[src/rtl/mult_div_pkg.sv]
// Shared types and op encodings for the iterative multiply/divide unit.
package mult_div_pkg;

  typedef enum logic [1:0] {
    StIdle,
    StCalc,
    StSign,
    StZero
  } md_state_e;

  localparam logic MD_OP_MULT = 1'b0;
  localparam logic MD_OP_DIV  = 1'b1;

endpackage

[src/rtl/mult_div_step.sv]
// Single iteration of the multiply (shift-add) or restoring divide (shift-subtract) datapath.
module mult_div_step
  import mult_div_pkg::*;
#(
  parameter int unsigned WIDTH = 32
) (
  input  logic               op_i,
  input  logic [2*WIDTH-1:0] acc_i,
  input  logic [WIDTH-1:0]   opnd_i,
  output logic [2*WIDTH-1:0] acc_o
);

  logic [WIDTH:0] sum;
  logic [WIDTH:0] rem_sh;
  logic [WIDTH:0] diff;

  always_comb begin
    // Multiply: upper half accumulates, lower half shifts the multiplier out.
    sum    = {1'b0, acc_i[2*WIDTH-1:WIDTH]} + (acc_i[0] ? {1'b0, opnd_i} : '0);
    // Divide: upper half is the partial remainder, lower half shifts dividend in / quotient out.
    rem_sh = acc_i[2*WIDTH-1:WIDTH-1];
    diff   = rem_sh - {1'b0, opnd_i};
    if (op_i == MD_OP_MULT) begin
      acc_o = {sum, acc_i[WIDTH-1:1]};
    end else if (!diff[WIDTH]) begin
      acc_o = {diff[WIDTH-1:0], acc_i[WIDTH-2:0], 1'b1};
    end else begin
      acc_o = {rem_sh[WIDTH-1:0], acc_i[WIDTH-2:0], 1'b0};
    end
  end

endmodule

[src/rtl/mult_div_unit.sv]
// Iterative HI/LO multiply/divide unit; define MULT_DIV_SIGNED_EN for two's-complement operands,
// otherwise operands are unsigned.
module mult_div_unit
  import mult_div_pkg::*;
#(
  parameter int unsigned WIDTH = 32
) (
  input  logic             clock_i,
  input  logic             reset_i,
  input  logic             start_i,
  input  logic             op_i,
  input  logic [WIDTH-1:0] a_i,
  input  logic [WIDTH-1:0] b_i,
  output logic [WIDTH-1:0] hi_o,
  output logic [WIDTH-1:0] lo_o,
  output logic             busy_o,
  output logic             done_o,
  output logic             div_zero_o
);

  localparam int unsigned CntW = $clog2(WIDTH + 1);

`ifdef MULT_DIV_SIGNED_EN
  localparam bit SignedEn = 1'b1;
`else
  localparam bit SignedEn = 1'b0;
`endif

  md_state_e            state_q, state_d;
  logic [CntW-1:0]      cnt_q, cnt_d;
  logic [2*WIDTH-1:0]   acc_q, acc_d;
  logic [WIDTH-1:0]     opnd_q, opnd_d;
  logic                 op_q, op_d;
  logic                 neg_q, neg_d;
  logic                 rneg_q, rneg_d;
  logic [WIDTH-1:0]     hi_q, hi_d;
  logic [WIDTH-1:0]     lo_q, lo_d;
  logic                 done_q, done_d;
  logic                 dz_q, dz_d;

  logic                 a_neg, b_neg;
  logic [WIDTH-1:0]     a_mag, b_mag;
  logic [2*WIDTH-1:0]   step_acc;
  logic [2*WIDTH-1:0]   prod;
  logic [WIDTH-1:0]     quo, rem;

  assign a_neg = SignedEn && a_i[WIDTH-1];
  assign b_neg = SignedEn && b_i[WIDTH-1];
  assign a_mag = a_neg ? -a_i : a_i;
  assign b_mag = b_neg ? -b_i : b_i;

  mult_div_step #(
    .WIDTH (WIDTH)
  ) u_step (
    .op_i   (op_q),
    .acc_i  (acc_q),
    .opnd_i (opnd_q),
    .acc_o  (step_acc)
  );

  always_comb begin
    state_d = state_q;
    cnt_d   = cnt_q;
    acc_d   = acc_q;
    opnd_d  = opnd_q;
    op_d    = op_q;
    neg_d   = neg_q;
    rneg_d  = rneg_q;
    hi_d    = hi_q;
    lo_d    = lo_q;
    done_d  = 1'b0;
    dz_d    = 1'b0;
    prod    = neg_q ? -acc_q : acc_q;
    quo     = neg_q ? -acc_q[WIDTH-1:0] : acc_q[WIDTH-1:0];
    rem     = rneg_q ? -acc_q[2*WIDTH-1:WIDTH] : acc_q[2*WIDTH-1:WIDTH];
    unique case (state_q)
      StIdle: begin
        if (start_i) begin
          op_d   = op_i;
          opnd_d = b_mag;
          acc_d  = {{WIDTH{1'b0}}, a_mag};
          neg_d  = a_neg ^ b_neg;
          rneg_d = a_neg;
          // Divide-by-zero spends one extra cycle in ZERO for a fixed two-edge latency.
          if (op_i == MD_OP_DIV && b_i == '0) begin
            state_d = StZero;
            cnt_d   = CntW'(1);
          end else begin
            state_d = StCalc;
            cnt_d   = CntW'(WIDTH);
          end
        end
      end
      StCalc: begin
        acc_d = step_acc;
        cnt_d = cnt_q - CntW'(1);
        if (cnt_q == CntW'(1)) begin
          state_d = StSign;
        end
      end
      StSign: begin
        if (op_q == MD_OP_MULT) begin
          {hi_d, lo_d} = prod;
        end else begin
          hi_d = rem;
          lo_d = quo;
        end
        done_d  = 1'b1;
        state_d = StIdle;
      end
      StZero: begin
        if (cnt_q != '0) begin
          cnt_d = cnt_q - CntW'(1);
        end else begin
          done_d  = 1'b1;
          dz_d    = 1'b1;
          state_d = StIdle;
        end
      end
      default: state_d = StIdle;
    endcase
  end

  always_ff @(posedge clock_i or posedge reset_i) begin
    if (reset_i) begin
      state_q <= StIdle;
      cnt_q   <= '0;
      acc_q   <= '0;
      opnd_q  <= '0;
      op_q    <= MD_OP_MULT;
      neg_q   <= 1'b0;
      rneg_q  <= 1'b0;
      hi_q    <= '0;
      lo_q    <= '0;
      done_q  <= 1'b0;
      dz_q    <= 1'b0;
    end else begin
      state_q <= state_d;
      cnt_q   <= cnt_d;
      acc_q   <= acc_d;
      opnd_q  <= opnd_d;
      op_q    <= op_d;
      neg_q   <= neg_d;
      rneg_q  <= rneg_d;
      hi_q    <= hi_d;
      lo_q    <= lo_d;
      done_q  <= done_d;
      dz_q    <= dz_d;
    end
  end

  assign hi_o       = hi_q;
  assign lo_o       = lo_q;
  assign busy_o     = (state_q != StIdle);
  assign done_o     = done_q;
  assign div_zero_o = dz_q;

endmodule

[config.mk]
export PLATFORM = asap7
export DESIGN_NAME = mult_div_unit
export DESIGN_NICKNAME = d
export VERILOG_FILES = /design/src/rtl/mult_div_pkg.sv /design/src/rtl/mult_div_step.sv /design/src/rtl/mult_div_unit.sv
export SDC_FILE = /design/constraint.sdc
export NUM_CORES = 1
export LEC_CHECK = 0
export ABC_AREA = 1
export BUFFER_PORTS_ARGS = -buffer_cell BUFx2_ASAP7_75t_R
export CORE_MARGIN = 1
export CORE_UTILIZATION = 46
export CORNER = WC
export CTS_BUF_LIST = BUFx4_ASAP7_75t_R BUFx8_ASAP7_75t_R
export DETAILED_ROUTE_END_ITERATION = 6
export GPL_TIMING_DRIVEN = 0
export PLACE_DENSITY = 0.66
export SYNTH_ARGS = -nofsm -noshare
export SYNTH_HDL_FRONTEND = slang
export SYNTH_SLANG_ARGS = --single-unit
export TNS_END_PERCENT = 20
[constraint.sdc]
# times in ps, capacitances in fF
create_clock -name clock_i -period 1915 [get_ports clock_i]
set_clock_uncertainty 15 [all_clocks]
set_input_delay 478.75 -clock clock_i [delete_from_list [all_inputs] [get_ports clock_i]]
set_output_delay 478.75 -clock clock_i [all_outputs]
set_load 1 [all_outputs]
* Word-level counts from Yosys, hierarchy flattened
Index checks and enable logic that the tools add are counted.
** Word-level totals
- Flip-flop bits (word level) :: 171
- Output and inout bits :: 67
- Word-level logic and storage cells :: 48
** Cells by class
- Add/subtract/negate cells :: 3
- Eq/ne operators :: 8
- Muxes and demuxes :: 17
- Reductions and logical operators :: 11
** Operators with widths (number)
- $mux W64 :: 3
- $pmux W64 S2 :: 1
- $add A32 B33 Y33 :: 1
- $sub A33 B32 Y33 :: 1
- $logic_not A32 Y1 :: 1
- $mux W32 :: 1
- $mux W6 :: 3
- $pmux W6 S3 :: 1
- $mux W2 :: 4
- $ne A2 B2 Y1 const B :: 4
- $pmux W2 S4 :: 1
- $eq A6 B1 Y1 const B :: 1
- $reduce_and A3 Y1 :: 2
- $reduce_bool A6 Y1 :: 1
- $sub A6 B1 Y6 const B :: 1
- $eq A2 B2 Y1 const B :: 2
- $reduce_and A2 Y1 :: 2
- $reduce_bool A2 Y1 :: 2
- $reduce_bool A3 Y1 :: 1
- $eq A2 B1 Y1 const B :: 1
- $logic_not A2 Y1 :: 1
- $mux W1 :: 2
- $pmux W1 S2 :: 1
- $logic_and A1 B1 Y1 :: 1

* Longest topological paths before layout
Gate-level depths: netlist (run 1).
- Depth after elaboration :: 5
- Depth in mapped cells :: 16
- Mapped depth without buffers :: 15

* Modules after synthesis
A second synthesis (run 1) with hierarchy kept.
** Unflattened totals
- Cells, all modules :: 2068
- Area total of the unflattened synthesis :: 236.692 um^2
** By module, submodules not included
- mult_div_unit :: times used 1, cells an instance 868, area an instance 120.066 um^2, seq. area each 64.823 um^2
- mult_div_step :: times used 1, cells an instance 1200, area an instance 116.625 um^2, seq. area each 0.000 um^2

* Worst setup path after synthesis (run 1)
OpenSTA, ideal clock, no wires.
- Path type :: input -> register
- Start :: in start_i
- End :: reg acc_q[15]
- Arrival time :: 754.5 ps
- Required time :: 1866.0 ps
- Path slack :: 1111.5 ps
- Cell stages on the path :: 7
- Buffers on the path :: 2
- Cells stage by stage :: OR3x1 > BUFx2 > AND2x2 > INVx1 > BUFx2 > AO21x1 > OA22x2
** On the way
- Word-level cells in the longest chain between the ends :: 2
** RTL lines
- start: declaration :: RTL line mult_div_unit.sv:10 : input logic start_i,
- $ne A2 B2 Y1 (no line)
- $reduce_and A2 Y1 (no line)
- end signal: assignment :: RTL line mult_div_unit.sv:128 : acc_q <= '0;
- end signal: assignment :: RTL line mult_div_unit.sv:140 : acc_q <= acc_d;
- end: declaration :: RTL line mult_div_unit.sv:31 : logic [2*WIDTH-1:0] acc_q, acc_d;
Every way passes these cells.
A chain may end at the register's enable or synchronous reset.

* Worst setup path after layout (run 1)
- Start :: reg state_q[1]
- End :: out busy_o
** On the way
- Word-level cells in the longest chain between the ends :: 1
** RTL lines
- start: declaration :: RTL line mult_div_unit.sv:29 : md_state_e state_q, state_d;
- start signal: assignment :: RTL line mult_div_unit.sv:126 : state_q <= StIdle;
- start signal: assignment :: RTL line mult_div_unit.sv:138 : state_q <= state_d;
- $reduce_bool A2 Y1 :: RTL line mult_div_unit.sv:154 : assign busy_o = (state_q != StIdle);
- end: declaration :: RTL line mult_div_unit.sv:16 : output logic busy_o,
Every way passes these cells.

==> results of run 1 <==
==> cell usage after synthesis, drive strengths merged, types with 20 or more instances <==
master	number	area, um2
INV	316	13.92
NOR2	287	25.22
AO21	221	19.33
NAND2	216	19.60
DFFASRHQN	171	64.82
AOI21	166	19.36
OAI21	156	18.20
BUF	121	10.02
OA21	86	8.777
XOR2	61	9.783
AND2	33	2.887
OA22	26	3.791
XNOR2	24	3.849
OR3	23	2.012
NAND3	20	3.208
==> power breakdown <==
part,switching [mW],internal (mW),leakage [nW]
Sequential,0.0257,0.134,384
Clock,0.0344,0.0279,81.2
Combinational,0.402,0.279,2120
==> layout by cell type, fill, tap and decap left out, types with 23 or more instances in the layout <==
master         n
INVx1        309
OA22x2        26
OA21x2        86
NAND2x1      204
DFFASRHQNx1  171
AND2x2        33
AOI21x1      166
NOR2x1       285
OAI21x1      156
OR3x1         23
AO21x1       221
XNOR2x2       24
XOR2x2        61
BUFx2        223
TIEHIx1      171
==> worst register-to-register path, stage delays in order, from the launching register on <==
cell and delay, ps:
DFFASRHQNx1 125, BUFx2 80, NOR2x1 49, INVx1 28, FAx1 61, AOI211x1 71
NOR2x1 58, NAND2x1 31, AND2x2 39, INVx1 23, NAND2x1 30, AO21x1 42
AOI21x1 26, AOI21x1 25, OAI21x1 19
==> sequential cells by signal (all words and copies together), names as in the netlist, 2 cells and up <==
name,count
hi_o,32
cnt_q,6
opnd_q,32
state_q,2
acc_q,64
lo_o,32
==> per-stage QoR <==
step | hold slack, ps | power (mW) | instance area, um2
2_1_floorplan | 73.41 | 0.7351 | 240.5
3_3_place_gp | 83.14 | 0.8343 | 255.1
3_5_place_dp | 84.98 | 0.8398 | 256.8
4_1_cts | 84.66 | 0.9030 | 262.0
5_1_grt | 88.36 | 0.9407 | 262.0
6_report | 83.80 | 0.9054 | 262.0
==> layer usage <==
layer | vias up | wire length [um] | GRT usage
M1 | 6845 | - | -
M2 | 10080 | 2272 | 0.2939
M3 | 1051 | 3023 | 0.2581
M4 | 116 | 623 | 0.02776
M5 | 2 | 127 | 0.02420
M6 | 0 | 0 | 0
M7 | - | 0 | 0
==> layout make-up <==
type                       count  share of cell area
clock inverter                12            0.008402
tie                          171             0.02854
sequential                   171              0.2474
inverter                     316             0.05330
buffer                       121             0.03822
clock buffer                  18             0.01174
multi-input combinational   1382              0.5505
timing repair buffer         139             0.04340
tap                          166             0.01847
==> worst max path at each step <==
| stage | cells after the start | slack, ps | end |
|---|---|---|---|
| after floorplan | 1 | 600 | acc_q[0] |
| final | 3 | 1066 | busy_o |
| after detailed placement | 8 | 1041 | acc_q[17] |
| after global placement | 2 | 312 | opnd_q[26] |
| after CTS | 3 | 1062 | busy_o |
| after global routing | 3 | 1046 | busy_o |
==> kinds of logic after synthesis <==
kind of cell    synth area share
compound gates            0.3144
other cells            0.0001877
buf+inv                   0.1027
flops                     0.2781
simple gates              0.2438
fa+ha+maj               0.002315
xor+xnor                 0.05849
==> results.cfg, run 1 <==
[sta]
drv_slew = 0
rsz0062_at_grt = false
min_period_ps = 848.8
timing.fmax_ghz = 1.178
period_share = 0.4432
fin_setup_tns_ps = 0
setup_slack_ps = 1066
setup_violations = 0
worst_pin_slew_ps = 137.4
hold_viol_final = 0
max_slew_margin = 0.5706

[clock_network]
postCtsResizedCells = 0
clockBufferDepth = 2
path_clk_slew_ps = 33
cts.sinks = 171
cts_hold_buf = 0
cts_setup_buffers = 0
numCtsBuffers = 17
clockRootBuffer = BUFx8
clk_latency_ps = 103
htreeDepth = 4
cts_tree = done

[drt]
final_antenna_net_count = 0
drt-initial-drc-count = 266
routed_via_density = 7.249
drcViolationCount = 0
via_count = 18090
drt-pass1-iter-count = 4
drt-total-wl_um = 6046
wl_per_cell_um = 2.422

[finish]
multi_input_area_um2 = 144.3
fin_util = 0.5205
drive_above_1_share = 0.2356
nFillCells = 2694
num_antenna_cells = 0
fin_cells = 2496
syn_to_final_growth_pct = 12.43
finalNetCount = 2389
regArea_um2 = 64.82

[critical_path]
reg2reg_from = acc_q[0]
cp-startpoint = state_q[1]
path_common_cell = BUFx2
r2r-end = acc_q[55]
slowest_stage = DFFASRHQNx1
critical-path-top-delay-family = buffers and inverters
crit_fanout = 10
reg2reg_setup_slack_ps = 1158
crit_path_end_kind = output port
path_cells = BUFx2 > NAND2x1 > BUFx2
path_buf_inv = 2
slowest_delay_ps = 97
crit_arrival_ps = 355
worst-setup-path-type = reg2out
startpoint_type = register
crit_required_ps = 1421
rr_worst_depth = 14

[pwr]
vdd_ir_drop_max_mv = 1.136
p_leak_nw = 2581
power_density_mw_per_mm2 = 3455

[worst_hold_path]
hold_start = cnt_q[5]
holdCritPathClass = reg2reg
worstHoldPathCells = 1
hold-path-endpoint = cnt_q[5]

[yosys]
ys_seq_elements = 171
seq_area_frac_synth = 0.2781
synth_async_sr_flop_share = 1.000
yosysUniqueCellTypes = 39
syn_avg_cell_area_um2 = 0.1171
yosys_most_used_dff = DFFASRHQNx1
ys_warn_count = 1
syn_area_um2 = 233.1
netlist_instances = 1991

[floorplanning]
die_area_um2 = 600.7
die_h_um = 24.51
pin_count = 135
initial_core_util = 0.4630
core_um2 = 503.4
num_rows = 83
dieWidth_um = 24.51

[grt]
overflow = 0
grt_pass1_wl_um = 9049
grt_use_total = 0.1242
grt_pass1_vias = 16210
grt_start_max_net_pins = 38

[place]
routabilityCongestion = 0.6184
placedCellCount = 2466
dp_hpwl_um = 5104
place_ws_ps = 1041
numPortBuffers = 134

[flow_run]
maxCapViolCount = 0

[status]
status = finished clean
(Power assumes the default switching activity.)
==> run 2: changes to the inputs <==
Settings changed: PLACE_DENSITY 0.66 to 0.68.
Clock period 1915 ps to 726 ps, I/O delays scaled along.
==> run 2 against run 1 <==
Against the previous run: sequential power grew to 2.6 times the previous value; clock power grew to 2.8 times the previous value; core utilization is 0.19 points higher; count of clock-buffer cells in the layout stayed put; first-iteration DRC count is 20% higher; global-route usage is 0.17 points lower; worst setup slack worse by 1000 ps; die area stayed put; cell count is 0.12% higher; power grew to 2.6 times the previous value; register-to-register slack worse by 1100 ps.
==> results.cfg, run 2 (same netlist as run 1, synthesis figures left out) <==
[status]
status = finished clean

[floorplanning]
die_h_um = 24.51
pin_count = 135
core_um2 = 503.4
dieWidth_um = 24.51
num_rows = 83
die_area_um2 = 600.7
initial_core_util = 0.4630

[drt]
drcViolationCount = 0
drt-total-wl_um = 5962
final_antenna_net_count = 0
wl_per_cell_um = 2.386
m4_length_um = 637
m2Wirelength_um = 2258
routed_via_density = 7.250
drt-pass1-iter-count = 4
drt-initial-drc-count = 319
via_count = 18120
wl_m3_um = 2912

[sta]
rsz0062_at_grt = false
min_period_ps = 702.4
period_share = 0.9675
max_slew_margin = 0.5722
hold_viol_final = 0
timing.hold.ws_ps = 84.60
drv_slew = 0
setup_violations = 0
fin_setup_tns_ps = 0
timing.fmax_ghz = 1.424
worst_pin_slew_ps = 136.9

[critical_path]
crit_required_ps = 779
worst-setup-path-type = reg2reg
reg2reg_setup_slack_ps = 24
reg2reg_from = acc_q[0]
crit_path_end_kind = register
crit_fanout = 10
rr_worst_depth = 14
crit_arrival_ps = 755
startpoint_type = register
r2r-end = acc_q[59]

[flow_run]
maxCapViolCount = 0

[grt]
grt_use_total = 0.1225
grt_pass1_vias = 16250
overflow = 0
grt_pass1_wl_um = 8967
grt_start_max_net_pins = 53

[finish]
layout_common_cells = 308 x INVx1, 285 x NOR2x1, 224 x BUFx2
drive_above_1_share = 0.2375
syn_to_final_growth_pct = 12.83
fin_cells = 2499
largest_register_ffs = 64
regMostFlops = acc_q
final_common_cell = INVx1
num_antenna_cells = 0
finalNetCount = 2390
postLayoutCellArea_um2 = 263.0

[place]
dp_hpwl_um = 5036
post_dp_cell_area_um2 = 256.3
numPortBuffers = 134
routabilityCongestion = 0.6599
placedCellCount = 2464

[clock_network]
clockRootBuffer = BUFx8
clk_latency_ps = 106
cts.sinks = 171
numCtsBuffers = 17
htreeDepth = 4
cts_hold_buf = 0
path_clk_slew_ps = 32
cts_tree = done
clockBufferDepth = 2

[worst_hold_path]
holdCritPathClass = reg2reg
worstHoldPathCells = 1
hold_start = cnt_q[5]
hold-path-endpoint = cnt_q[5]

[pwr]
power_density_mw_per_mm2 = 9093
p_total_mw = 2.391
p_leak_nw = 2584
vdd_ir_drop_max_mv = 2.630
-- run 2: cell types whose count changed in the layout (fill, tap and decap cells not counted), moves of 2 or more --
cell	change
CKINVDCx10	+2
CKINVDCx5p33	+2
BUFx3	+2
BUFx16f	-3
INVx2	+2
-- run 2: worst max-delay path by stage --
stage	start	end	slack, ps
floorplan	acc_q[0]	acc_q[55]	78
global placement	reset_i	opnd_q[27]	-34
detailed placement	acc_q[0]	acc_q[55]	-11
CTS	acc_q[0]	acc_q[55]	12
global route	acc_q[0]	acc_q[59]	2
finish	acc_q[0]	acc_q[59]	24
-- run 2: worst max-delay path, stage by stage, from the launching register on --
cell         delay (ps)
DFFASRHQNx1         117
BUFx2                51
BUFx2                54
OR3x1                66
NAND2x1              54
NOR2x1               50
NAND2x1              42
NOR2x1               42
NAND2x1              39
INVx1                23
OAI21x1              21
NAND3x1              21
AOI21x1              23
AOI21x1              23
OAI21x1              20
-- run 2: layout make-up --
type / count / area (um2)
fillers: 2783 / 240.4
flip-flops and latches: 171 / 64.82
repair buffers: 140 / 11.07
clock buffers: 18 / 3.076
inverters: 316 / 14.01
well taps: 166 / 4.841
clock inverters: 14 / 3.310
plain buffers: 121 / 10.05
tie cells: 171 / 7.480
multi-input cells: 1382 / 144.3
-- run 2: stage by stage --
stage          worst slack [ps]  utilization
3_3_place_gp             -34.02       0.5068
3_5_place_dp             -10.50       0.5091
6_report                  23.58       0.5224
2_1_floorplan             77.90            -
5_1_grt                   2.165       0.5224
4_1_cts                   11.80       0.5219
-- run 2: layer usage --
metal  global-route usage  vias up  share of wire
M7                      0        -              0
M6                      0        0        0.00050
M5                0.02474        2          0.025
M4                0.03623      119           0.11
M3                 0.2488     1103           0.49
M2                 0.2876    10050           0.38
M1                      -     6849              -
-- run 2: timing repair --
| item | 4_1_cts | 5_1_grt |
|---|---|---|
| endpoints found under the setup margin | 1 | 5 |
| gates resized for setup | 0 | 4 |
| pin swaps | 1 | 2 |
| setup buffers | 1 | 2 |
-- run 2: power by group --
group	internal (mW)	switching, mW	total, mW
registers	0.354	0.0660	0.420
logic	0.738	1.06	1.80
clock network	0.0768	0.0992	0.176
==> run 3: changes to the inputs <==
Settings changed: BUFFER_PORTS_ARGS -buffer_cell BUFx2_ASAP7_75t_R to -buffer_cell BUFx4_ASAP7_75t_R, GPL_ROUTABILITY_DRIVEN set to 0, REMOVE_ABC_BUFFERS set to 1.
==> run 3 against run 2 <==
Against the previous run: global-route usage shrank 0.90 points; power is 1.3% higher; combinational power hardly changed; non-clock buffer count down 41; worst hold slack got worse by 1.1 ps; flip-flop and latch count did not move; worst setup slack got worse by 21 ps; sequential share of layout area shrank 0.45 points; critical endpoint is now acc_q[57]; largest power group unchanged.
==> results.cfg, run 3 (same netlist as run 1, synthesis figures left out) <==
[finish]
finalNetCount = 2350
fin_util = 0.5322
final_common_cell = INVx1
regMostFlops = acc_q
syn_to_final_growth_pct = 14.94
nFillCells = 2655
largest_register_ffs = 64
num_antenna_cells = 0
drive_above_1_share = 0.2356
layout_common_cells = 301 x INVx1, 275 x NOR2x1, 220 x AO21x1

[clock_network]
numCtsBuffers = 17
cts_hold_buf = 0
clk_latency_ps = 106
clockBufferDepth = 2
htreeDepth = 4
cts_tree = done
cts.sinks = 171
path_clk_slew_ps = 28
clockRootBuffer = BUFx8

[floorplanning]
dieWidth_um = 24.51
initial_core_util = 0.4630
die_area_um2 = 600.7
die_h_um = 24.51
pin_count = 135
core_um2 = 503.4
num_rows = 83

[critical_path]
crit_required_ps = 780
slowest_stage = DFFASRHQNx1
path_cells = BUFx6f > BUFx10 > BUFx12f > INVx3 > BUFx12f > AO21x1 > NAND2x1 > NOR2x1 > BUFx3 > NAND2x1 > NOR2x1 > AND2x2 > OAI21x1 > NAND3x1 > AOI21x1 > AOI21x1 > OAI21x1
reg2reg_from = acc_q[0]
slowest_delay_ps = 107
rr_worst_depth = 17
crit_fanout = 21
r2r-end = acc_q[57]
path_buf_inv = 6
reg2reg_setup_slack_ps = 2
critical-path-top-delay-family = buffers and inverters
startpoint_type = register
crit_arrival_ps = 777
crit_path_end_kind = register
worst-setup-path-type = reg2reg

[grt]
grt_use_total = 0.1135
grt_pass1_vias = 16210
overflow = 0
grt_start_max_net_pins = 39
grt_pass1_wl_um = 8523

[sta]
drv_slew = 0
max_slew_margin = 0.4877
rsz0062_at_grt = true
timing.fmax_ghz = 1.382
min_period_ps = 723.8
setup_slack_ps = 2.193
worst_pin_slew_ps = 163.9
period_share = 0.9970
setup_violations = 0
hold_viol_final = 0

[drt]
drt-pass1-iter-count = 4
m2Wirelength_um = 2113
m4_length_um = 553
final_antenna_net_count = 0
wl_per_cell_um = 2.249
drt-total-wl_um = 5529
routed_via_density = 7.162
wl_m3_um = 2732
via_count = 17610
drt-initial-drc-count = 251
drcViolationCount = 0

[worst_hold_path]
hold-path-endpoint = acc_q[31]
hold_start = acc_q[31]
worstHoldPathCells = 1
holdCritPathClass = reg2reg

[place]
numPortBuffers = 134
place_ws_ps = -133.7
dp_hpwl_um = 4520

[pwr]
power_density_mw_per_mm2 = 9040
vdd_ir_drop_max_mv = 3.590
p_leak_nw = 2817

[status]
status = finished clean

[flow_run]
maxCapViolCount = 0
run 3: cell count changes in the layout (fill, tap and decap cells not counted), sizes merged:
cell	change
BUF	-42
CKINVDC	-6
INV	+6
XOR2	+1
run 3: report_power, final:
part,total [mW],switching (mW),internal [mW]
Clock,0.162,0.0903,0.0712
Sequential,0.489,0.134,0.354
Combinational,1.77,0.981,0.788
run 3: per-stage QoR:
| step | cell area (um2) | TNS [ps] | instances | hold WS [ps] | total power [mW] |
|---|---|---|---|---|---|
| 2_1_floorplan | 230.5 | -104783 | 2040 | 73.41 | 1.908 |
| 3_3_place_gp | 249.0 | -200056 | 2340 | 76.71 | 2.199 |
| 3_5_place_dp | 259.8 | -2327 | 2403 | 78.95 | 2.225 |
| 4_1_cts | 267.3 | -10.18 | 2455 | 78.73 | 2.409 |
| 5_1_grt | 267.9 | -109.9 | 2458 | 87.92 | 2.518 |
| 6_report | 267.9 | 0 | 2458 | 83.48 | 2.422 |
run 3: how the worst max path moves through the flow:
stage / start / end / slack (ps) / cells after the start
after global routing: acc_q[0] / acc_q[55] / -20 / 17
final: acc_q[0] / acc_q[57] / 2 / 17
after detailed placement: acc_q[0] / acc_q[55] / -134 / 18
after CTS: acc_q[46] / acc_q[32] / -10 / 11
after floorplan: op_q / acc_q[14] / -482 / 4
after global placement: op_q / acc_q[14] / -825 / 4
run 3: what timing repair did:
item / CTS / global route
endpoints found under the hold margin: 0 / 0
setup endpoints to repair: 50 / 22
cloned: 0 / 1
gates resized for setup: 21 / 9
setup buffers: 23 / 2
pin swaps: 31 / 5
run 3: layout make-up:
class | instances | area (um2) | share of cell area
multi-input cells | 1383 | 145.7 | 0.5437
flip-flops and latches | 171 | 64.82 | 0.2420
repair buffers | 220 | 26.21 | 0.09785
inverters | 316 | 14.11 | 0.05268
tie cells | 171 | 7.480 | 0.02792
well taps | 166 | 4.841 | 0.01807
clock buffers | 17 | 2.974 | 0.01110
clock inverters | 14 | 1.793 | 0.006694
run 3: metal layers:
layer / track usage / part of all wire / vias up
M3: 0.2329 / 0.49 / 934
M2: 0.2653 / 0.38 / 9795
M6: 0 / 0 / 0
M4: 0.03239 / 0.10 / 107
M1: - / - / 6769
M7: 0 / 0 / -
M5: 0.02229 / 0.024 / 0
